Note: the PDK is modified. The flow below ran on IHP SG13G2 with a modified .lib file, in which the cells' delays, pin capacitances and power were randomly rescaled. The results are therefore not those of the original IHP SG13G2. The other PDK files (.lef, .gds, wire RC) are unchanged.

### config.mk
export PLATFORM = ihp-sg13g2
export DESIGN_NAME = uart_rx_periph_flat
export DESIGN_NICKNAME = d
export VERILOG_FILES = /design/src/rtl/uart_rx_periph_if.sv /design/src/rtl/uart_rx_periph.sv /design/src/flat_wrapper.sv
export SDC_FILE = /design/constraint.sdc
export NUM_CORES = 1
export LEC_CHECK = 0
export BUFFER_PORTS_ARGS = -buffer_cell sg13g2_buf_4
export CORE_MARGIN = 18
export CORE_UTILIZATION = 25
export DETAILED_ROUTE_END_ITERATION = 10
export LIB_FILES = /design/modified/sg13g2_stdcell_typ_1p20V_25C.lib
export SYNTH_ARGS = -nofsm -noshare
export SYNTH_HDL_FRONTEND = slang
export SYNTH_SLANG_ARGS = --single-unit
### constraint.sdc
create_clock -name clk -period 0.8 [get_ports clk]
set_input_delay 0.04 -clock clk [delete_from_list [all_inputs] [get_ports clk]]
set_output_delay 0.04 -clock clk [all_outputs]
set_load 0.02 [all_outputs]
### src/rtl/uart_rx_periph_if.sv
// ---------------------------------------------------------------------------
// uart_rx_periph_if
// Load/store bus between the CPU and the UART receiver peripheral.
//   rd     : read strobe (MemRd & addr[30])
//   wr     : write strobe (MemWr & addr[30])
//   addr   : byte address from the ALU
//   wdata  : store data
//   rdata  : read data, driven combinationally by the peripheral
// The CPU side uses the master modport, the peripheral uses the slave modport.
// ---------------------------------------------------------------------------
interface uart_rx_periph_if;
  logic        rd;
  logic        wr;
  logic [31:0] addr;
  logic [31:0] wdata;
  logic [31:0] rdata;

  modport master (output rd, output wr, output addr, output wdata, input rdata);
  modport slave  (input rd, input wr, input addr, input wdata, output rdata);
endinterface

### src/rtl/uart_rx_periph.sv
// ---------------------------------------------------------------------------
// uart_rx_periph
// Memory-mapped UART receiver. Deserialises frames arriving on rx into a
// receive data register and exposes data, status and interrupt control on
// the CPU load/store bus.
//
// Ports:
//   clk      : system clock
//   reset    : synchronous, active-low reset
//   bus      : load/store bus (slave modport of uart_rx_periph_if);
//              rdata is combinational from addr/rd and is 0 when rd=0
//   rx       : asynchronous serial input, idle high
//   irq      : registered interrupt request, level (irq_en & valid)
//   rx_busy  : registered, high while a frame is being received
//
// Registers:
//   ADDR_DATA (read)  : {24'd0, rx_data}; a read clears valid
//   ADDR_CTRL (read)  : {valid, ferr, overrun, irq_en} in bits [3:0]
//   ADDR_CTRL (write) : bit0 -> irq_en, bit1 W1C overrun, bit2 W1C ferr
//
// Build option: define UART_RX_PARITY_EN for 8E1 frames. A parity bit is
// then sampled after the data bits; a parity error sets perr (CTRL bit4,
// W1C via bit4) and discards the byte. Without the macro frames are 8N1
// and bit4 reads 0.
// ---------------------------------------------------------------------------
module uart_rx_periph #(
  parameter int          BAUD_DIV  = 5208,
  parameter logic [31:0] ADDR_DATA = 32'h4000_001C,
  parameter logic [31:0] ADDR_CTRL = 32'h4000_0020
) (
  input  logic              clk,
  input  logic              reset,
  uart_rx_periph_if.slave   bus,
  input  logic              rx,
  output logic              irq,
  output logic              rx_busy
);

  localparam int                SYNC_STAGES = 2;
  localparam int                CNT_W       = $clog2(BAUD_DIV);
  localparam logic [CNT_W-1:0]  LAST_CNT    = CNT_W'(BAUD_DIV - 1);
  localparam logic [CNT_W-1:0]  HALF_CNT    = CNT_W'(BAUD_DIV / 2 - 1);

  typedef enum logic [2:0] {
    ST_IDLE,
    ST_START,
    ST_DATA,
`ifdef UART_RX_PARITY_EN
    ST_PARITY,
`endif
    ST_STOP
  } state_t;

  // -------------------------------------------------------------------------
  // Input synchroniser: rx is asynchronous, the FSM only ever looks at rx_s.
  // -------------------------------------------------------------------------
  logic [SYNC_STAGES-1:0] sync_reg;
  logic [SYNC_STAGES-1:0] sync_next;
  logic                   rx_s;

  genvar gi;
  generate
    for (gi = 0; gi < SYNC_STAGES; gi++) begin : g_sync
      if (gi == 0) begin : g_first
        assign sync_next[gi] = rx;
      end else begin : g_chain
        assign sync_next[gi] = sync_reg[gi-1];
      end
    end
  endgenerate

  always_ff @(posedge clk) begin
    if (!reset) begin
      sync_reg <= '1;
    end else begin
      sync_reg <= sync_next;
    end
  end

  assign rx_s = sync_reg[SYNC_STAGES-1];

  // -------------------------------------------------------------------------
  // Receiver state
  // -------------------------------------------------------------------------
  state_t           state_reg;
  logic [CNT_W-1:0] cyc_cnt_reg;
  logic [2:0]       bit_cnt_reg;
  logic [7:0]       shift_reg;
  logic             wait_high_reg;   // line stuck low after a framing error
  logic             rx_busy_reg;
`ifdef UART_RX_PARITY_EN
  logic             par_bad_reg;     // current frame failed its parity check
`endif

  // Register file
  logic [7:0] rx_data_reg,  rx_data_next;
  logic       valid_reg,    valid_next;
  logic       overrun_reg,  overrun_next;
  logic       ferr_reg,     ferr_next;
  logic       irq_en_reg,   irq_en_next;
  logic       irq_reg;
`ifdef UART_RX_PARITY_EN
  logic       perr_reg,     perr_next;
  logic       par_fail;
`endif

  logic bit_tick;
  logic half_tick;
  logic stop_sample;
  logic byte_good;
  logic frame_err;
  logic rd_data;
  logic wr_ctrl;

  assign bit_tick    = (cyc_cnt_reg == LAST_CNT);
  assign half_tick   = (cyc_cnt_reg == HALF_CNT);
  assign stop_sample = (state_reg == ST_STOP) && bit_tick;
  assign frame_err   = stop_sample && !rx_s;
`ifdef UART_RX_PARITY_EN
  assign par_fail    = (state_reg == ST_PARITY) && bit_tick && (^{shift_reg, rx_s});
  assign byte_good   = stop_sample && rx_s && !par_bad_reg;
`else
  assign byte_good   = stop_sample && rx_s;
`endif

  assign rd_data = bus.rd && (bus.addr == ADDR_DATA);
  assign wr_ctrl = bus.wr && (bus.addr == ADDR_CTRL);

  // -------------------------------------------------------------------------
  // Frame FSM. Counters restart at every sample point so each state simply
  // waits for its own tick. rx_busy is registered alongside each transition.
  // -------------------------------------------------------------------------
  always_ff @(posedge clk) begin
    if (!reset) begin
      state_reg     <= ST_IDLE;
      cyc_cnt_reg   <= '0;
      bit_cnt_reg   <= '0;
      shift_reg     <= '0;
      wait_high_reg <= 1'b0;
      rx_busy_reg   <= 1'b0;
`ifdef UART_RX_PARITY_EN
      par_bad_reg   <= 1'b0;
`endif
    end else begin
      case (state_reg)
        ST_IDLE: begin
          cyc_cnt_reg <= '0;
          bit_cnt_reg <= '0;
          if (wait_high_reg) begin
            // A low stop bit is not a start bit: wait for the line to idle.
            if (rx_s) wait_high_reg <= 1'b0;
          end else if (!rx_s) begin
            state_reg   <= ST_START;
            rx_busy_reg <= 1'b1;
`ifdef UART_RX_PARITY_EN
            par_bad_reg <= 1'b0;
`endif
          end
        end

        ST_START: begin
          if (half_tick) begin
            cyc_cnt_reg <= '0;
            if (rx_s) begin
              // Start bit did not survive to mid-bit: a glitch, no flag.
              state_reg   <= ST_IDLE;
              rx_busy_reg <= 1'b0;
            end else begin
              state_reg <= ST_DATA;
            end
          end else begin
            cyc_cnt_reg <= cyc_cnt_reg + 1'b1;
          end
        end

        ST_DATA: begin
          if (bit_tick) begin
            cyc_cnt_reg <= '0;
            shift_reg   <= {rx_s, shift_reg[7:1]};   // LSB arrives first
            bit_cnt_reg <= bit_cnt_reg + 1'b1;
            if (bit_cnt_reg == 3'd7) begin
`ifdef UART_RX_PARITY_EN
              state_reg <= ST_PARITY;
`else
              state_reg <= ST_STOP;
`endif
            end
          end else begin
            cyc_cnt_reg <= cyc_cnt_reg + 1'b1;
          end
        end

`ifdef UART_RX_PARITY_EN
        ST_PARITY: begin
          if (bit_tick) begin
            cyc_cnt_reg <= '0;
            par_bad_reg <= par_fail;
            state_reg   <= ST_STOP;
          end else begin
            cyc_cnt_reg <= cyc_cnt_reg + 1'b1;
          end
        end
`endif

        ST_STOP: begin
          if (bit_tick) begin
            cyc_cnt_reg   <= '0;
            state_reg     <= ST_IDLE;
            rx_busy_reg   <= 1'b0;
            wait_high_reg <= !rx_s;
          end else begin
            cyc_cnt_reg <= cyc_cnt_reg + 1'b1;
          end
        end

        default: begin
          state_reg   <= ST_IDLE;
          cyc_cnt_reg <= '0;
          rx_busy_reg <= 1'b0;
        end
      endcase
    end
  end

  // -------------------------------------------------------------------------
  // Register next-state. Later assignments take priority: hardware sets
  // override W1C clears, and a completing byte overrides a read clearing valid.
  // Overrun is only raised when the unread byte is not being read this cycle.
  // -------------------------------------------------------------------------
  always_comb begin
    rx_data_next = rx_data_reg;
    valid_next   = valid_reg;
    overrun_next = overrun_reg;
    ferr_next    = ferr_reg;
    irq_en_next  = irq_en_reg;

    if (rd_data) valid_next = 1'b0;
    if (wr_ctrl) begin
      irq_en_next = bus.wdata[0];
      if (bus.wdata[1]) overrun_next = 1'b0;
      if (bus.wdata[2]) ferr_next    = 1'b0;
    end

    if (byte_good) begin
      rx_data_next = shift_reg;
      valid_next   = 1'b1;
      if (valid_reg && !rd_data) overrun_next = 1'b1;
    end
    if (frame_err) ferr_next = 1'b1;
  end

`ifdef UART_RX_PARITY_EN
  always_comb begin
    perr_next = perr_reg;
    if (wr_ctrl && bus.wdata[4]) perr_next = 1'b0;
    if (par_fail)                perr_next = 1'b1;
  end
`endif

  always_ff @(posedge clk) begin
    if (!reset) begin
      rx_data_reg <= '0;
      valid_reg   <= 1'b0;
      overrun_reg <= 1'b0;
      ferr_reg    <= 1'b0;
      irq_en_reg  <= 1'b0;
      irq_reg     <= 1'b0;
`ifdef UART_RX_PARITY_EN
      perr_reg    <= 1'b0;
`endif
    end else begin
      rx_data_reg <= rx_data_next;
      valid_reg   <= valid_next;
      overrun_reg <= overrun_next;
      ferr_reg    <= ferr_next;
      irq_en_reg  <= irq_en_next;
      // Follows valid_next so irq falls together with valid after a read.
      irq_reg     <= irq_en_reg & valid_next;
`ifdef UART_RX_PARITY_EN
      perr_reg    <= perr_next;
`endif
    end
  end

  // -------------------------------------------------------------------------
  // Combinational read port
  // -------------------------------------------------------------------------
  always_comb begin
    bus.rdata = '0;
    if (bus.rd) begin
      if (bus.addr == ADDR_DATA) begin
        bus.rdata = {24'd0, rx_data_reg};
      end else if (bus.addr == ADDR_CTRL) begin
        bus.rdata[3:0] = {valid_reg, ferr_reg, overrun_reg, irq_en_reg};
`ifdef UART_RX_PARITY_EN
        bus.rdata[4]   = perr_reg;
`endif
      end
    end
  end

  // Upper store-data bits have no register behind them.
  logic unused_wdata;
`ifdef UART_RX_PARITY_EN
  assign unused_wdata = ^{bus.wdata[31:5], bus.wdata[3]};
`else
  assign unused_wdata = ^bus.wdata[31:3];
`endif

  assign irq     = irq_reg;
  assign rx_busy = rx_busy_reg;

endmodule

### src/flat_wrapper.sv
// flat-port wrapper written by rule: the top's interface ports become plain ports
module uart_rx_periph_flat 
#(
  parameter int          BAUD_DIV  = 5208,
  parameter logic [31:0] ADDR_DATA = 32'h4000_001C,
  parameter logic [31:0] ADDR_CTRL = 32'h4000_0020
)
  (clk, reset, rx, irq, rx_busy, bus_rd, bus_wr, bus_addr, bus_wdata, bus_rdata);
  uart_rx_periph_if bus_i ();
  input  logic clk;
  input  logic reset;
  input  logic rx;
  output logic irq;
  output logic rx_busy;
  input wire logic [$bits(bus_i.rd)-1:0] bus_rd;
  input wire logic [$bits(bus_i.wr)-1:0] bus_wr;
  input wire logic [$bits(bus_i.addr)-1:0] bus_addr;
  input wire logic [$bits(bus_i.wdata)-1:0] bus_wdata;
  output wire logic [$bits(bus_i.rdata)-1:0] bus_rdata;
  assign bus_i.rd = bus_rd;
  assign bus_i.wr = bus_wr;
  assign bus_i.addr = bus_addr;
  assign bus_i.wdata = bus_wdata;
  assign bus_rdata = bus_i.rdata;
  uart_rx_periph #(.BAUD_DIV(BAUD_DIV), .ADDR_DATA(ADDR_DATA), .ADDR_CTRL(ADDR_CTRL)) u_core (.clk(clk), .reset(reset), .bus(bus_i), .rx(rx), .irq(irq), .rx_busy(rx_busy));
endmodule
### ihp-sg13g2_excerpts/config.mk
# Excerpt of ihp-sg13g2/config.mk
# The design's config.mk overrides what is set with ?=.
export DONT_USE_CELLS += \
sg13g2_lgcp_1 \
sg13g2_sighold \
sg13g2_slgcp_1 \
sg13g2_dfrbp_2
export IO_PLACER_V ?= Metal2
export IO_PLACER_H ?= Metal3
export CORE_MARGIN ?= 17.5
export PLACE_DENSITY ?= 0.65
export MIN_ROUTING_LAYER    ?= Metal2
export MAX_ROUTING_LAYER    ?= Metal5
### ihp-sg13g2_excerpts/tech.lef
# Excerpt of ihp-sg13g2/lef/sg13g2_tech.lef
LAYER Metal2
  TYPE ROUTING ;
  DIRECTION VERTICAL ;
  PITCH 0.48 ;
  WIDTH 0.20 ;
END Metal2
LAYER Metal3
  TYPE ROUTING ;
  DIRECTION HORIZONTAL ;
  PITCH 0.42 ;
  WIDTH 0.20 ;
END Metal3
LAYER Metal4
  TYPE ROUTING ;
  DIRECTION VERTICAL ;
  PITCH 0.48 ;
  WIDTH 0.20 ;
END Metal4
LAYER Metal5
  TYPE ROUTING ;
  DIRECTION HORIZONTAL ;
  PITCH 0.42 ;
  WIDTH 0.20 ;
END Metal5
# Excerpt of ihp-sg13g2/lef/sg13g2_stdcell.lef
SITE CoreSite
  CLASS CORE ;
  SIZE 0.48 BY 3.78 ;
END CoreSite
### ihp-sg13g2_excerpts/setRC.tcl
# Excerpt of ihp-sg13g2/setRC.tcl
# Resistance in kohm and capacitance in pF, per um of wire. Final timing uses extracted values instead.
set_layer_rc -layer Metal2 -resistance 2.53519E-03 -capacitance 1.69121E-04
set_layer_rc -layer Metal3 -resistance 1.54329E-03 -capacitance 1.82832E-04
set_layer_rc -layer Metal4 -resistance 6.31424E-04 -capacitance 1.66454E-04
set_layer_rc -layer Metal5 -resistance 6.84051E-04 -capacitance 8.57431E-05
set_wire_rc -signal -resistance 2.07259E-03 -capacitance 1.73072E-04
set_wire_rc -clock -resistance 2.48603E-03 -capacitance 1.44812E-04
### ihp-sg13g2_excerpts/modified/cells.lib
/* modified .lib: these are not the original PDK's values */
/* Excerpt of the modified library that the flow read. It holds, for a selection of cell families,
   the type with the most instances after synthesis of run 1. Some cells of the worst setup path
   after synthesis of run 1 are included. Some of that path's arcs have their delay table, with only
   the index points near the path's slews and loads. The other tables are samples, cut to their
   first index points. Everything else is left out. */
/* /design/modified/sg13g2_stdcell_typ_1p20V_25C.lib (modified) */
library (sg13g2_stdcell_typ_1p20V_25C) {
  delay_model : table_lookup;
  capacitive_load_unit (1,pf);
  leakage_power_unit : "1pW";
  time_unit : "1ns";
  voltage_unit : "1V";
  input_threshold_pct_fall : 50;
  input_threshold_pct_rise : 50;
  nom_voltage : 1.2;
  output_threshold_pct_fall : 50;
  output_threshold_pct_rise : 50;
  slew_lower_threshold_pct_fall : 20;
  slew_lower_threshold_pct_rise : 20;
  slew_upper_threshold_pct_fall : 80;
  slew_upper_threshold_pct_rise : 80;
  power_lut_template (POWER_7x7ds1) {
    variable_1 : input_transition_time;
    variable_2 : total_output_net_capacitance;
  }
  lu_table_template (TIMING_DELAY_7x7ds1) {
    variable_1 : input_net_transition;
    variable_2 : total_output_net_capacitance;
  }
  power_lut_template (passive_POWER_7x1ds1) {
    variable_1 : input_transition_time;
  }
  cell (sg13g2_a21oi_1) {
    area : 9.072;
    cell_leakage_power : 106.464;
    pin (Y) {
      direction : "output";
      function : "!((A1*A2)+B1)";
    }
    pin (A1) {
      direction : "input";
      capacitance : 0.00343587;
    }
    pin (A2) {
      direction : "input";
      capacitance : 0.00347642;
    }
    pin (B1) {
      direction : "input";
      capacitance : 0.00328125;
    }
  }
  cell (sg13g2_a21oi_2) {
    area : 14.5152;
    pin (Y) {
      direction : "output";
      function : "!((A1*A2)+B1)";
      timing () {
        related_pin : "A2";
        timing_sense : negative_unate;
        timing_type : combinational;
        cell_rise (TIMING_DELAY_7x7ds1) {
          index_1 ("0.0186, 0.0966");
          index_2 ("0.001, 0.0468, 0.078");
          values ( \
            "0.0474257, 0.172722, 0.256729", \
            "0.0730502, 0.203536, 0.287661" \
          );
        }
      }
    }
    pin (A1) {
      direction : "input";
      capacitance : 0.00662687;
    }
    pin (A2) {
      direction : "input";
      capacitance : 0.00693152;
    }
    pin (B1) {
      direction : "input";
      capacitance : 0.00642973;
    }
  }
  cell (sg13g2_and2_1) {
    area : 9.072;
    cell_leakage_power : 64.6767;
    pin (X) {
      direction : "output";
      function : "(A*B)";
      timing () {
        related_pin : "A";
        timing_sense : positive_unate;
        timing_type : combinational;
        cell_rise (TIMING_DELAY_7x7ds1) {
          index_1 ("0.0186, 0.0966");
          index_2 ("0.001, 0.0234, 0.039");
          values ( \
            "0.0497231, 0.101311, 0.134089", \
            "0.0738654, 0.126184, 0.158904" \
          );
        }
      }
    }
    pin (A) {
      direction : "input";
      capacitance : 0.00223745;
    }
    pin (B) {
      direction : "input";
      capacitance : 0.00223179;
    }
  }
  cell (sg13g2_buf_1) {
    area : 7.2576;
    cell_leakage_power : 94.8726;
    pin (X) {
      direction : "output";
      function : "A";
      internal_power () {
        related_pin : "A";
        rise_power (POWER_7x7ds1) {
          index_1 ("0.0186, 0.0966");
          index_2 ("0.001, 0.0234, 0.039");
          values ( \
            "0.00417153, 0.00447083, 0.00446314", \
            "0.00397343, 0.00421875, 0.00427481" \
          );
        }
      }
    }
    pin (A) {
      direction : "input";
      capacitance : 0.00215022;
    }
  }
  cell (sg13g2_buf_8) {
    area : 23.5872;
    pin (X) {
      direction : "output";
      function : "A";
      timing () {
        related_pin : "A";
        timing_sense : positive_unate;
        timing_type : combinational;
        cell_rise (TIMING_DELAY_7x7ds1) {
          index_1 ("0.174, 0.3294, 0.6408");
          index_2 ("0.001, 0.1872, 0.312");
          values ( \
            "0.0650518, 0.106841, 0.130834", \
            "0.0846142, 0.128858, 0.152657", \
            "0.111586, 0.161086, 0.184498" \
          );
        }
      }
    }
    pin (A) {
      direction : "input";
      capacitance : 0.00813749;
    }
  }
  cell (sg13g2_dfrbpq_1) {
    area : 48.9888;
    cell_leakage_power : 301.204;
    pin (Q) {
      direction : "output";
      function : "IQ";
      timing () {
        related_pin : "CLK";
        timing_sense : non_unate;
        timing_type : rising_edge;
        cell_rise (TIMING_DELAY_7x7ds1) {
          index_1 ("0.0186, 0.0966");
          index_2 ("0.0234, 0.039");
          values ( \
            "0.148443, 0.177464", \
            "0.174, 0.2031" \
          );
        }
      }
    }
    pin (CLK) {
      direction : "input";
      capacitance : 0.00268659;
      internal_power () {
        rise_power (passive_POWER_7x1ds1) {
          index_1 ("0.0186, 0.0966, 0.174");
          values ( \
            "0.0100526, 0.00970106, 0.00972508" \
          );
        }
      }
    }
    pin (D) {
      direction : "input";
      capacitance : 0.00137703;
    }
    pin (RESET_B) {
      direction : "input";
      capacitance : 0.00493406;
    }
    ff (IQ,IQN) {
      clear : "RESET_B'";
      clocked_on : "CLK";
      next_state : "D";
    }
  }
  cell (sg13g2_inv_1) {
    area : 5.4432;
    cell_leakage_power : 44.7323;
    pin (Y) {
      direction : "output";
      function : "!(A)";
      timing () {
        related_pin : "A";
        timing_sense : negative_unate;
        timing_type : combinational;
        cell_rise (TIMING_DELAY_7x7ds1) {
          index_1 ("0.0186, 0.0966");
          index_2 ("0.001, 0.0234");
          values ( \
            "0.01748, 0.0721624", \
            "0.0338584, 0.108272" \
          );
        }
      }
    }
    pin (A) {
      direction : "input";
      capacitance : 0.0029248;
    }
  }
  cell (sg13g2_nand2_1) {
    area : 7.2576;
    cell_leakage_power : 57.6844;
    pin (Y) {
      direction : "output";
      function : "!(A*B)";
      internal_power () {
        related_pin : "B";
        rise_power (POWER_7x7ds1) {
          index_1 ("0.0186, 0.0966");
          index_2 ("0.001, 0.0234");
          values ( \
            "0.00140025, 0.00150616", \
            "0.00129074, 0.00140844" \
          );
        }
      }
    }
    pin (A) {
      direction : "input";
      capacitance : 0.00305909;
    }
    pin (B) {
      direction : "input";
      capacitance : 0.00315681;
    }
  }
  cell (sg13g2_nand3_1) {
    area : 9.072;
    pin (Y) {
      direction : "output";
      function : "!(A*B*C)";
      timing () {
        related_pin : "A";
        timing_sense : negative_unate;
        timing_type : combinational;
        cell_fall (TIMING_DELAY_7x7ds1) {
          index_1 ("0.0186, 0.0966, 0.174");
          index_2 ("0.001, 0.0234");
          values ( \
            "0.0228434, 0.0937264", \
            "0.0360987, 0.112882", \
            "0.0445293, 0.131211" \
          );
        }
      }
    }
    pin (A) {
      direction : "input";
      capacitance : 0.00305256;
    }
    pin (B) {
      direction : "input";
      capacitance : 0.00319006;
    }
    pin (C) {
      direction : "input";
      capacitance : 0.00315792;
    }
  }
  cell (sg13g2_nor2_1) {
    area : 7.2576;
    cell_leakage_power : 51.4126;
    pin (Y) {
      direction : "output";
      function : "!(A+B)";
    }
    pin (A) {
      direction : "input";
      capacitance : 0.00285824;
    }
    pin (B) {
      direction : "input";
      capacitance : 0.00274392;
    }
  }
  cell (sg13g2_nor4_2) {
    area : 21.7728;
    pin (Y) {
      direction : "output";
      function : "!(A+B+C+D)";
      timing () {
        related_pin : "C";
        timing_sense : negative_unate;
        timing_type : combinational;
        cell_rise (TIMING_DELAY_7x7ds1) {
          index_1 ("0.0186, 0.0966, 0.174");
          index_2 ("0.001, 0.0468");
          values ( \
            "0.0640427, 0.256554", \
            "0.0806155, 0.27484", \
            "0.091756, 0.291842" \
          );
        }
      }
    }
    pin (A) {
      direction : "input";
      capacitance : 0.00541335;
    }
    pin (B) {
      direction : "input";
      capacitance : 0.00537413;
    }
    pin (C) {
      direction : "input";
      capacitance : 0.00533174;
    }
    pin (D) {
      direction : "input";
      capacitance : 0.00520193;
    }
  }
  cell (sg13g2_o21ai_1) {
    area : 9.072;
    cell_leakage_power : 117.775;
    pin (Y) {
      direction : "output";
      function : "!((A1+A2)*B1)";
      timing () {
        related_pin : "A1";
        timing_sense : negative_unate;
        timing_type : combinational;
        cell_rise (TIMING_DELAY_7x7ds1) {
          index_1 ("0.0186, 0.0966, 0.174");
          index_2 ("0.001, 0.0234");
          values ( \
            "0.0447838, 0.14983", \
            "0.0638834, 0.171541", \
            "0.0763023, 0.190123" \
          );
        }
      }
    }
    pin (A1) {
      direction : "input";
      capacitance : 0.00360756;
    }
    pin (A2) {
      direction : "input";
      capacitance : 0.00357444;
    }
    pin (B1) {
      direction : "input";
      capacitance : 0.0034343;
    }
  }
  cell (sg13g2_or2_1) {
    area : 9.072;
    cell_leakage_power : 102.257;
    pin (X) {
      direction : "output";
      function : "(A+B)";
    }
    pin (A) {
      direction : "input";
      capacitance : 0.00301187;
    }
    pin (B) {
      direction : "input";
      capacitance : 0.00280249;
    }
  }
  cell (sg13g2_or4_1) {
    area : 14.5152;
    pin (X) {
      direction : "output";
      function : "(A+B+C+D)";
      timing () {
        related_pin : "C";
        timing_sense : positive_unate;
        timing_type : combinational;
        cell_fall (TIMING_DELAY_7x7ds1) {
          index_1 ("0.0186, 0.0966, 0.174");
          index_2 ("0.001, 0.0234");
          values ( \
            "0.0980804, 0.149197", \
            "0.1132, 0.164694", \
            "0.125806, 0.177804" \
          );
        }
      }
    }
    pin (A) {
      direction : "input";
      capacitance : 0.00315718;
    }
    pin (B) {
      direction : "input";
      capacitance : 0.00304652;
    }
    pin (C) {
      direction : "input";
      capacitance : 0.00300656;
    }
    pin (D) {
      direction : "input";
      capacitance : 0.00290639;
    }
  }
  cell (sg13g2_tiehi) {
    area : 7.2576;
    cell_leakage_power : 48.7755;
    pin (L_HI) {
      direction : "output";
      function : "1";
    }
  }
  cell (sg13g2_xnor2_1) {
    area : 14.5152;
    cell_leakage_power : 177.238;
    pin (Y) {
      direction : "output";
      function : "!(A^B)";
      timing () {
        related_pin : "A";
        timing_sense : non_unate;
        timing_type : combinational;
        cell_rise (TIMING_DELAY_7x7ds1) {
          index_1 ("0.0186, 0.0966, 0.174");
          index_2 ("0.001, 0.0234");
          values ( \
            "0.0407971, 0.139811", \
            "0.0614534, 0.163937", \
            "0.0742854, 0.184775" \
          );
        }
      }
    }
    pin (A) {
      direction : "input";
      capacitance : 0.00573423;
    }
    pin (B) {
      direction : "input";
      capacitance : 0.00519008;
    }
  }
}
# results with the modified .lib
# After elaboration in Yosys (flattened, before gate mapping)
# Cells that the tools add are included.
[classes]
reduce_logical = 20
n_eq_ne = 15
add_sub_neg = 2
n_bitwise = 2
muxes = 36
[op_table]
columns = ["cell", "count"]
rows = [
  ["== test 32 x 31 -> 1 bit (second input constant)", 2],
  ["2-to-1 mux 32 bit", 1],
  ["2-to-1 mux 13 bit", 2],
  ["case mux 13 bit (2 select lines)", 1],
  ["2-to-1 mux 3 bit", 7],
  ["2-to-1 mux 1 bit", 17],
  ["adder 13 x 1 -> 13 bit (second input constant)", 1],
  ["== test 13 x 12 -> 1 bit (second input constant)", 1],
  ["== test 13 bit (second input constant)", 1],
  ["2-to-1 mux 4 bit", 3],
  ["case mux 3 bit (4 select lines)", 1],
  ["AND reduction 6 bit", 2],
  ["!= test 2 x 1 -> 1 bit (second input constant)", 5],
  ["AND reduction 2 bit", 4],
  ["nonzero test 2 bit", 4],
  ["== test 3 x 2 -> 1 bit (second input constant)", 2],
  ["logical AND 1 bit", 6],
  ["case mux 3 bit (2 select lines)", 1],
  ["!= test 2 bit (second input constant)", 2],
  ["case mux 1 bit (4 select lines)", 1],
  ["adder 3 x 1 -> 3 bit (second input constant)", 1],
  ["== test 3 x 1 -> 1 bit (second input constant)", 1],
  ["== test 3 bit (second input constant)", 1],
  ["zero test 3 bit", 1],
  ["other kinds (6)", 7],
]
[word_totals]
register_bits = 44
elab_cells = 88
output_inout_bits = 34
inputBits = 69

# Depth between registers and ports, before layout
# Gate-level depths: netlist of run 1.
[depth]
word_depth = 6
depth_mapped = 6
depth_no_buf = 5

# Worst setup path after synthesis of run 1
# Ideal clock, no wire load.
[synth_path]
path_kind = "register -> register"
from = "register u_core.cyc_cnt_reg[2]"
to = "register u_core.shift_reg[0]"
arrival_ns = 0.704
n_path_buf = 1
synth_period_minus_slack_ns = 0.787
path_stages_with_launch = 7
required_time_ns = 0.718
setup_ns = 0.082
setup_slack_ns = 0.013
path_cell_list = "dfrbpq_1 -> nand3_1 -> or4_1 -> nor4_2 -> buf_8 -> nand2_2 -> a21oi_2"
[synth_between]
elab_chain_len = 2
[synth_rtl]
columns = ["item", "line_no", "text"]
rows = [
  ["from (decl)", "uart_rx_periph.sv:86", "logic [CNT_W-1:0] cyc_cnt_reg;"],
  ["from (signal assigned)", "uart_rx_periph.sv:172", "cyc_cnt_reg <= cyc_cnt_reg + 1'b1;"],
  ["from (signal assigned)", "uart_rx_periph.sv:189", "cyc_cnt_reg <= cyc_cnt_reg + 1'b1;"],
  ["from (signal assigned)", "uart_rx_periph.sv:212", "cyc_cnt_reg <= cyc_cnt_reg + 1'b1;"],
  ["== test 13 bit", "uart_rx_periph.sv:115", "assign bit_tick = (cyc_cnt_reg == LAST_CNT);"],
  ["AND reduction 2 bit (no line)", "--", ""],
  ["to (signal assigned)", "uart_rx_periph.sv:179", "shift_reg <= {rx_s, shift_reg[7:1]};"],
  ["to (decl)", "uart_rx_periph.sv:88", "logic [7:0] shift_reg;"],
]
# Every way passes these cells.
# A chain may end at the register's enable or synchronous reset.

# Worst setup path in the final report of run 1
[layout_path]
from = "register u_core.cyc_cnt_reg[8]"
to = "register u_core.wait_high_reg"
[layout_between]
elab_chain_len = 3
[layout_rtl]
columns = ["item", "line_no", "text"]
rows = [
  ["== test 13 bit", "uart_rx_periph.sv:115", ""],
  ["!= test 2 x 1 -> 1 bit (no line)", "--", ""],
  ["AND reduction 2 bit (no line)", "--", ""],
  ["to (signal assigned)", "uart_rx_periph.sv:210", "wait_high_reg <= !rx_s;"],
  ["to (decl)", "uart_rx_periph.sv:89", "logic wait_high_reg;"],
]
# Every way passes these cells.

# Cells and area after synthesis of run 1, for the excerpt's cell types
[synth_cells_by_type]
columns = ["cell_type", "count", "area_um2"]
rows = [
  ["dfrbpq_1", 43, 2106.5],
  ["buf_1", 32, 232.2],
  ["nand2_1", 26, 188.7],
  ["nor2_1", 20, 145.2],
  ["a21oi_1", 17, 154.2],
  ["inv_1", 17, 92.5],
  ["o21ai_1", 9, 81.6],
  ["a21oi_2", 8, 116.1],
  ["xnor2_1", 7, 101.6],
  ["and2_1", 7, 63.5],
  ["nand3_1", 7, 63.5],
  ["or2_1", 6, 54.4],
  ["or4_1", 3, 43.5],
  ["nor4_2", 2, 43.5],
  ["buf_8", 1, 23.6],
  ["tiehi", 1, 7.3],
  ["other types (14)", 78, 841.7],
  ["all cells", 284, 4359.8],
]

# Slew, load and delay along the worst setup path after synthesis of run 1
# Ideal clock, no wire load.
[synth_launch]
path_kind = "register -> register"
launch_clk_at_ns = 0.0000
[synth_arcs]
columns = ["cell_type", "pins", "edges", "input_transition_ns", "load_cap_pF", "arc_delay_ns", "out_arrival_ns"]
rows = [
  ["dfrbpq_1", "CLK to Q", "rise to rise", 0.0000, 0.0243, 0.1440, 0.1440],
  ["nand3_1", "A to Y", "rise to fall", 0.0715, 0.0087, 0.0575, 0.2015],
  ["or4_1", "C to X", "fall to fall", 0.0529, 0.0195, 0.1471, 0.3486],
  ["nor4_2", "C to Y", "fall to rise", 0.0559, 0.0308, 0.1979, 0.5465],
  ["buf_8", "A to X", "rise to rise", 0.2206, 0.0565, 0.0836, 0.6301],
  ["nand2_2", "B to Y", "rise to fall", 0.0271, 0.0068, 0.0255, 0.6556],
  ["a21oi_2", "A2 to Y", "fall to rise", 0.0192, 0.0014, 0.0486, 0.7042],
]
[synth_capture]
arrival_ns = 0.7042
required_time_ns = 0.7176
setup_slack_ns = 0.0134

# results with the modified .lib
==> results of run 1 <==
==> routing by layer <==
| layer | wire length, µm | track usage, % | part of all wire (%) |
|---|---|---|---|
| Metal5 | 0 | 0 | 0 |
| Metal4 | 114 | 0 | 1.3 |
| Metal3 | 3760 | 6.63 | 44 |
| Metal2 | 4720 | 10.9 | 55 |
==> cells in the final DEF, fill, tap and decap left out <==
master | Yosys | routed
a21o_1 | 2 | 2
a21oi_1 | 17 | 17
a21oi_2 | 8 | 8
a221oi_1 | 2 | 2
a22oi_1 | 6 | 6
and2_1 | 7 | 7
and3_1 | 2 | 2
and4_1 | 1 | 1
buf_1 | 32 | 24
buf_4 | 0 | 59
buf_8 | 1 | 4
dfrbpq_1 | 43 | 43
dlygate4sd3_1 | 0 | 1
inv_1 | 17 | 22
nand2_1 | 26 | 26
nand2_2 | 8 | 8
nand2b_1 | 23 | 23
nand3_1 | 7 | 7
nand4_1 | 9 | 9
nor2_1 | 20 | 20
nor2b_1 | 1 | 1
nor3_1 | 4 | 4
nor3_2 | 2 | 2
nor4_1 | 12 | 7
nor4_2 | 2 | 7
o21ai_1 | 9 | 9
or2_1 | 6 | 6
or4_1 | 3 | 3
tiehi | 1 | 43
tielo | 1 | 24
xnor2_1 | 7 | 7
xor2_1 | 5 | 5
==> report_power, final <==
group          internal (mW)  switching [mW]  total, mW
clock                  0.319           0.471      0.790
combinational         0.0855           0.136      0.221
sequential              2.66         0.00819       2.67
==> synth_stat cells (2+ instances only) <==
cell       n
a21o_1     2
a21oi_1   17
a21oi_2    8
a221oi_1   2
a22oi_1    6
and2_1     7
and3_1     2
buf_1     32
dfrbpq_1  43
inv_1     17
nand2_1   26
nand2_2    8
nand2b_1  23
nand3_1    7
nand4_1    9
nor2_1    20
nor3_1     4
nor3_2     2
nor4_1    12
nor4_2     2
o21ai_1    9
or2_1      6
or4_1      3
xnor2_1    7
xor2_1     5
==> cells by family after synthesis <==
group                     count (synthesis)  synth area share (%)
and+or+nand+nor                         133                  28.5
buffers and inverters                    50                  7.99
DFF                                      43                  48.3
other                                     2                 0.333
xor gates and xnor gates                 12                  4.00
AOI/OAI and AO/OA                        44                  10.8
==> worst max-delay path by stage <==
stage	slack, ns	cells past startpoint	from	endpoint
2_1_floorplan	0.01	6	u_core.cyc_cnt_reg[2]$_SDFF_PN0_	u_core.shift_reg[0]$_SDFFE_PN0P_
3_5_place_dp	0.04	8	bus_addr[14]	bus_rdata[7]
6_report	0.06	5	u_core.cyc_cnt_reg[8]$_SDFF_PN0_	u_core.wait_high_reg$_SDFFE_PN0P_
3_3_place_gp	0.07	8	bus_addr[13]	bus_rdata[7]
4_1_cts	0.04	8	bus_addr[14]	bus_rdata[7]
5_1_grt	0.0006	5	u_core.cyc_cnt_reg[8]$_SDFF_PN0_	u_core.wait_high_reg$_SDFFE_PN0P_
==> worst min-delay path, delay by kind of cell <==
kind,cells,cell delay (ns)
AOI/OAI and AO/OA,1,0.04
buffers and inverters,1,0.03
and+or+nand+nor,1,0.02
==> through the flow <==
stage | setup slack [ns] | std cells
2_1_floorplan | 0.0134 | 349
3_3_place_gp | 0.0684 | 394
3_5_place_dp | 0.0440 | 394
4_1_cts | 0.0423 | 408
5_1_grt | 0.000574 | 409
6_report | 0.0613 | 409
==> cell type report <==
type / count / area [µm²] / area share, %
clock buffer: 9 / 131 / 2.25
timing repair buffer: 79 / 1010 / 17.4
clock inverter: 5 / 27.2 / 0.469
sequential: 43 / 2110 / 36.3
inverter: 17 / 92.5 / 1.60
multi-input combinational: 189 / 1950 / 33.5
tie: 67 / 486 / 8.39
==> timing repair <==
item,in CTS,in global routing
endpoints found under the hold margin,0,1
endpoints found under the setup margin,0,14
gates resized for setup,0,5
hold buffers,0,1
==> results.yml, run 1 <==
logic_synthesis:
  synth-seq-cells: 43
  synth_ff_type: "dfrbpq_1"
  ys_types: 30
  yosysTopAreaCellShare_pct: 48.3
  synth_area_leaders: "dfrbpq_1, buf_1, nand2b_1, nand2_1, a21oi_1"
  netlist_area_um2: 4360
  yosysSeqAreaShare_pct: 48.3
  syn_avg_cell_area_um2: 15.4
  synth_warnings: 1
  synth_cells: 284
  synth_top_area_cell: "dfrbpq_1"
floorplan:
  die_y_um: 168
  n_tap_cell: 0
  io_pins: 103
  die-area_um2: 28200
  start_util_pct: 25.8
  die_w_um: 168
  design.core.area_um2: 16900
  num_rows: 34
hold_path:
  worstHoldStart: "bus_wdata[0]"
  worstHoldPathType: "input port to flip-flop"
  hold_end: "u_core.irq_en_reg$_SDFFE_PN0P_"
  min_path_cells: 3
placed_design:
  place_area_um2: 5570
  place_congestion: 0.544
  port-buffer-count: 49
  dp_hpwl_mm: 7.04
worst_setup_path:
  crit_arrival_ns: 0.76
  crit_buf_inv: 0
  critPathMaxFanout: 5
  slowest_stage: "dfrbpq_1"
  crit_family: "simple AND/OR/NAND/NOR gates"
  critPathCaptureType: "flip-flop"
  rr_worst_depth: 5
  cpMostUsedCell: "or2_1"
  r2r_start: "u_core.cyc_cnt_reg[8]$_SDFF_PN0_"
  crit_type: "flip-flop to flip-flop"
  worstPathRequired_ns: 0.82
  rrSetupSlack_ns: 0.06
  slowest_delay_ns: 0.14
  start_kind: "flip-flop"
  crit_chain: "or2_1 > or4_1 > or2_1 > or2_1 > a221oi_1"
  r2r-end: "u_core.wait_high_reg$_SDFFE_PN0P_"
clocking:
  numCtsBuffers: 9
  cts.sinks: 43
  post-cts-setup-buffers: 0
  clk_pin_slew_ns: 0.02
  clk_latency_ns: 0.12
  cts_max_level: 3
  cts_tree: "done"
  cts_buffer_depth: 2
  cts-root-buf: "buf_4"
status:
  status: "completed"
run:
  maxCapViolations: 0
sta:
  hold_viol: 0
  whs_ns: 0.0385
  setup_tns_ns: 0
  fin_skew_ns: 0.00364
  period_needed_ns: 0.739
  fin_crit_sh_pct: 92.3
  max_freq_mhz: 1350
  worst_pin_slew_ns: 0.158
  maxSlewHeadroom_pct: 93.7
  rsz0062_at_grt: "false"
  slew_viol_final: 0
  drv_fanout: 0
  setup_violations: 0
detailed_routing:
  finalWirelength_mm: 8.60
  ant_nets: 0
  drc: 0
  drtIter0Drc: 76
  avgViaCountPerCell: 5.05
  dr.pass1.iters: 4
  vias: 2064
  avgRoutedWirePerCell_um: 21.0
global_route:
  grt_start_max_net_pins: 9
  grt.overflow.total: 0
  antenna_found_initial: 0
  grt_pass1_vias: 2221
  grt_usage_pct: 4.25
  grt_pass1_wl_mm: 13.9
finish:
  largest_reg_flops: 13
  drive_gt1_share_pct: 21.5
  fillerInstances: 1127
  fin_util_pct: 34.3
  diodes: 0
  area_growth_pct: 33.0
  nets: 475
  fin_area_um2: 5800
power:
  p_per_area_nw_per_um2: 634
  power_mw: 3.68
  vdd_drop_max_v: 0.00566
  p_leak_nw: 594
(Power assumes the default switching activity.)
==> run 2: changes to the inputs <==
- ABC_CLOCK_PERIOD_IN_PS: unset -> 800
- PLACE_DENSITY: unset -> 0.45
# results with the modified .lib
==> results.yml, run 2 (synthesis results as in run 1) <==
finish:
  final_common_cell: "buf_4"
  drive_gt1_share_pct: 21.9
  diodes: 0
  fin_area_um2: 5820
  final_cell_mix: "buf_4, tiehi, dfrbpq_1"
  fin_util_pct: 34.4
  instances_no_fill: 415
  fillerInstances: 1127
  area_growth_pct: 33.5
  nets: 481
  largest_reg_flops: 13
clocking:
  cts_max_level: 3
  cts_buffer_depth: 2
  cts_tree: "done"
  numCtsBuffers: 9
  cts-root-buf: "buf_4"
  clk_latency_ns: 0.12
  clk_pin_slew_ns: 0.03
  cts.sinks: 43
  post-cts-setup-buffers: 0
sta:
  setup_tns_ns: 0
  fin_crit_sh_pct: 90.6
  worst_pin_slew_ns: 0.149
  setup_violations: 0
  fin_skew_ns: 0.00347
  hold_viol: 0
  period_needed_ns: 0.725
  max_freq_mhz: 1380
  slew_viol_final: 0
  maxSlewHeadroom_pct: 94.1
  rsz0062_at_grt: "false"
  drv_fanout: 0
power:
  p_per_area_nw_per_um2: 637
  power_mw: 3.71
  vdd_drop_max_v: 0.0114
  p_leak_nw: 592
status:
  status: "completed"
worst_setup_path:
  critPathMaxFanout: 5
  critPathCaptureType: "flip-flop"
  worstPathRequired_ns: 0.83
  crit_type: "flip-flop to flip-flop"
  slowest_stage: "dfrbpq_1"
  start_kind: "flip-flop"
  slowest_delay_ns: 0.13
  crit_chain: "or2_1 > or4_1 > buf_1 > or2_1 > buf_1 > o21ai_1 > a221oi_1"
  crit_arrival_ns: 0.76
placed_design:
  dp_cells: 400
  dp_hpwl_mm: 7.30
  port-buffer-count: 49
  place_area_um2: 5640
  place_congestion: 0.554
detailed_routing:
  avgViaCountPerCell: 4.97
  avgRoutedWirePerCell_um: 21.3
  dr.pass1.iters: 4
  ant_nets: 0
  dr_wl_metal3_mm: 4.89
  dr_wl_metal4_um: 33
  drtIter0Drc: 72
  drc: 0
  wl_metal2_mm: 3.92
  vias: 2061
  finalWirelength_mm: 8.84
floorplan:
  n_tap_cell: 0
  io_pins: 103
  die_w_um: 168
  die_y_um: 168
  start_util_pct: 25.8
  design.core.area_um2: 16900
  die-area_um2: 28200
  num_rows: 34
global_route:
  grt_usage_pct: 4.43
  antenna_found_initial: 0
  grt_pass1_vias: 2316
  grt_pass1_wl_mm: 14.1
  grt_start_max_net_pins: 9
  grt.overflow.total: 0
hold_path:
  worstHoldPathType: "input port to flip-flop"
run:
  maxCapViolations: 0
-- run 2: changes by cell type in the layout (fill, tap and decap cells not counted) --
| cell | change |
|---|---|
| dfrbpq_1 | -1 |
| nor4_2 | -4 |
| buf_4 | +2 |
| dfrbpq_2 | +1 |
| buf_2 | +4 |
| nor4_1 | +4 |
-- run 2: worst max-delay path: cells and delay by family, from the launching register on --
kind,cells,cell delay (ns)
AOI/OAI and AO/OA,2,0.13
buffers and inverters,2,0.13
and+or+nand+nor,3,0.25
DFF,1,0.13
-- run 2: layout make-up --
cell class / instances / area [µm²] / share of cell area [%]
Sequential cell: 43 / 2110 / 36.2
Timing Repair Buffer: 85 / 1080 / 18.5
Inverter: 17 / 92.5 / 1.59
Clock inverter: 5 / 27.2 / 0.467
Multi-Input combinational cell: 189 / 1900 / 32.7
Tie cell: 67 / 486 / 8.35
Clock buffer: 9 / 131 / 2.24
-- run 2: worst paths after layout --
check	from	endpoint	slack [ns]	cells after the start
setup / recovery	u_core.cyc_cnt_reg[8]$_SDFF_PN0_	u_core.wait_high_reg$_SDFFE_PN0P_	0.07	7
hold / removal	bus_wdata[0]	u_core.irq_en_reg$_SDFFE_PN0P_	0.03	3
setup reg to reg	u_core.cyc_cnt_reg[8]$_SDFF_PN0_	u_core.wait_high_reg$_SDFFE_PN0P_	0.07	7
hold reg to reg	u_core.sync_reg[0]$_SDFF_PN1_	u_core.sync_reg[1]$_SDFF_PN1_	0.16	1
-- run 2: repair_timing --
| item | in CTS | in global routing |
|---|---|---|
| gates resized for setup | 0 | 2 |
| endpoints found under the setup margin | 0 | 2 |
| hold buffers | 0 | 1 |
| endpoints found under the hold margin | 0 | 1 |
-- run 2: per-layer routing --
metal | share of wire, % | vias up | track usage (%)
Metal5 | 0 | - | 0
Metal4 | 0.37 | 0 | 0
Metal3 | 55 | 10 | 8.47
Metal2 | 44 | 884 | 9.27
Metal1 | - | 1167 | -
-- run 2: per-stage QoR --
stage | hold WS [ns] | worst slack, ns
floorplan | 0.0937 | 0.0134
global placement | 0.129 | 0.0655
detailed placement | 0.130 | 0.0682
CTS | 0.000843 | 0.0603
global route | 0.0229 | 0.00403
finish | 0.0331 | 0.0749
-- run 2: power breakdown --
group          switching [mW]  internal (mW)
clock network           0.501          0.319
logic                   0.134         0.0884
registers             0.00750           2.66
total                   0.642           3.06
==> run 3: changes to the inputs <==
- MAX_ROUTING_LAYER: unset -> Metal4
# results with the modified .lib
==> results.yml, run 3 (synthesis results as in run 1) <==
clocking:
  cts_buffer_depth: 2
  cts-root-buf: "buf_4"
  cts_tree: "done"
  clk_latency_ns: 0.12
  cts.sinks: 43
  cts_max_level: 3
  numCtsBuffers: 9
  clk_pin_slew_ns: 0.03
floorplan:
  die-area_um2: 28200
  die_y_um: 168
  n_tap_cell: 0
  start_util_pct: 25.8
  design.core.area_um2: 16900
  die_w_um: 168
  io_pins: 103
  num_rows: 34
sta:
  whs_ns: 0.0333
  worst_pin_slew_ns: 0.152
  fin_skew_ns: 0.00387
  slew_viol_final: 0
  fin_crit_sh_pct: 90.9
  rsz0062_at_grt: "false"
  hold_viol: 0
  maxSlewHeadroom_pct: 93.9
  setup_tns_ns: 0
  max_freq_mhz: 1370
  drv_fanout: 0
  setup_violations: 0
  period_needed_ns: 0.727
detailed_routing:
  dr.pass1.iters: 4
  drtIter0Drc: 61
  finalWirelength_mm: 8.85
  drc: 0
  ant_nets: 0
  avgViaCountPerCell: 4.96
  vias: 2059
  avgRoutedWirePerCell_um: 21.3
worst_setup_path:
  critPathCaptureType: "flip-flop"
  crit_type: "flip-flop to flip-flop"
  worstPathRequired_ns: 0.83
  critPathMaxFanout: 5
  crit_arrival_ns: 0.76
  start_kind: "flip-flop"
  rrSetupSlack_ns: 0.07
power:
  power_frac_seq_pct: 72.0
  pwr-share-clk_pct: 22.0
  vdd_drop_max_v: 0.0114
  p_leak_nw: 592
  p_per_area_nw_per_um2: 636
  power_switching_mw: 0.636
  power_mw: 3.70
  switching_share_pct: 17.2
  p_comb_share_pct: 6.0
  internal_power_mw: 3.06
run:
  maxCapViolations: 0
finish:
  nets: 481
  fillerInstances: 1127
  final_common_cell: "buf_4"
  instances_no_fill: 415
  drive_gt1_share_pct: 21.7
  largest_reg_flops: 13
  seq_area_um2: 2110
  final_cell_mix: "buf_4, dfrbpq_1, tiehi"
  area_growth_pct: 33.5
  multi_input_area_um2: 1900
  diodes: 0
global_route:
  grt_pass1_wl_mm: 14.1
  grt_usage_pct: 6.16
  grt_start_max_net_pins: 9
  grt_pass1_vias: 2330
  antenna_found_initial: 0
  grt.overflow.total: 0
placed_design:
  dp_hpwl_mm: 7.30
  port-buffer-count: 49
  place_congestion: 0.700
  dp_cells: 400
hold_path:
  worstHoldPathType: "input port to flip-flop"
status:
  status: "completed"
run 3: cell count changes in the layout (fill, tap and decap cells not counted):
cell,previous run,this run
dfrbpq_1,42,43
dfrbpq_2,1,0
run 3: final cells by class:
type,instances,area share (%)
clock buffers,9,2.24
clock inverters,5,0.468
inverters,17,1.59
multi-input cells,189,32.7
flip-flops and latches,43,36.2
tie cells,67,8.35
repair buffers,85,18.5
run 3: repair_timing:
item	in CTS	in global routing
setup endpoints to repair	0	2
hold buffers	0	1
setup buffers	0	0
hold endpoints to repair	0	1
gates resized for setup	0	1
run 3: worst paths after layout:
check | start | end | cells past startpoint
worst max-delay path | u_core.cyc_cnt_reg[8]$_SDFF_PN0_ | u_core.wait_high_reg$_SDFFE_PN0P_ | 7
worst min-delay path | bus_wdata[0] | u_core.irq_en_reg$_SDFFE_PN0P_ | 3
worst max register to register | u_core.cyc_cnt_reg[8]$_SDFF_PN0_ | u_core.wait_high_reg$_SDFFE_PN0P_ | 7
worst min register to register | u_core.sync_reg[0]$_SDFF_PN1_ | u_core.sync_reg[1]$_SDFF_PN1_ | 1
run 3: through the flow:
step | setup slack (ns) | cell area (µm²) | util, %
after floorplan | 0.0134 | 4830 | -
after global placement | 0.0655 | 5640 | 33.3
after detailed placement | 0.0682 | 5640 | 33.3
after CTS | 0.0603 | 5790 | 34.3
after global routing | 0.00403 | 5820 | 34.4
final | 0.0725 | 5820 | 34.4
run 3: power by group through the flow:
stage	combinational [mW]	sequential, mW	clock [mW]
2_1_floorplan	0.125	2.68	0
3_3_place_gp	0.212	2.68	0
3_5_place_dp	0.214	2.68	0
4_1_cts	0.215	2.66	0.881
5_1_grt	0.247	2.66	0.954
6_report	0.222	2.66	0.815
run 3: layer usage:
| layer | share of wire (%) | wire, µm | track usage [%] |
|---|---|---|---|
| Metal3 | 55 | 4910 | 8.44 |
| Metal5 | 0 | 0 | - |
| Metal2 | 44 | 3920 | 9.33 |
| Metal4 | 0.19 | 17 | 0 |
run 3: critical path: stages, from the launching register on:
cell	delay [ns]
dfrbpq_1	0.13
or2_1	0.07
or4_1	0.10
buf_1	0.06
or2_1	0.08
buf_1	0.07
o21ai_1	0.07
a221oi_1	0.06
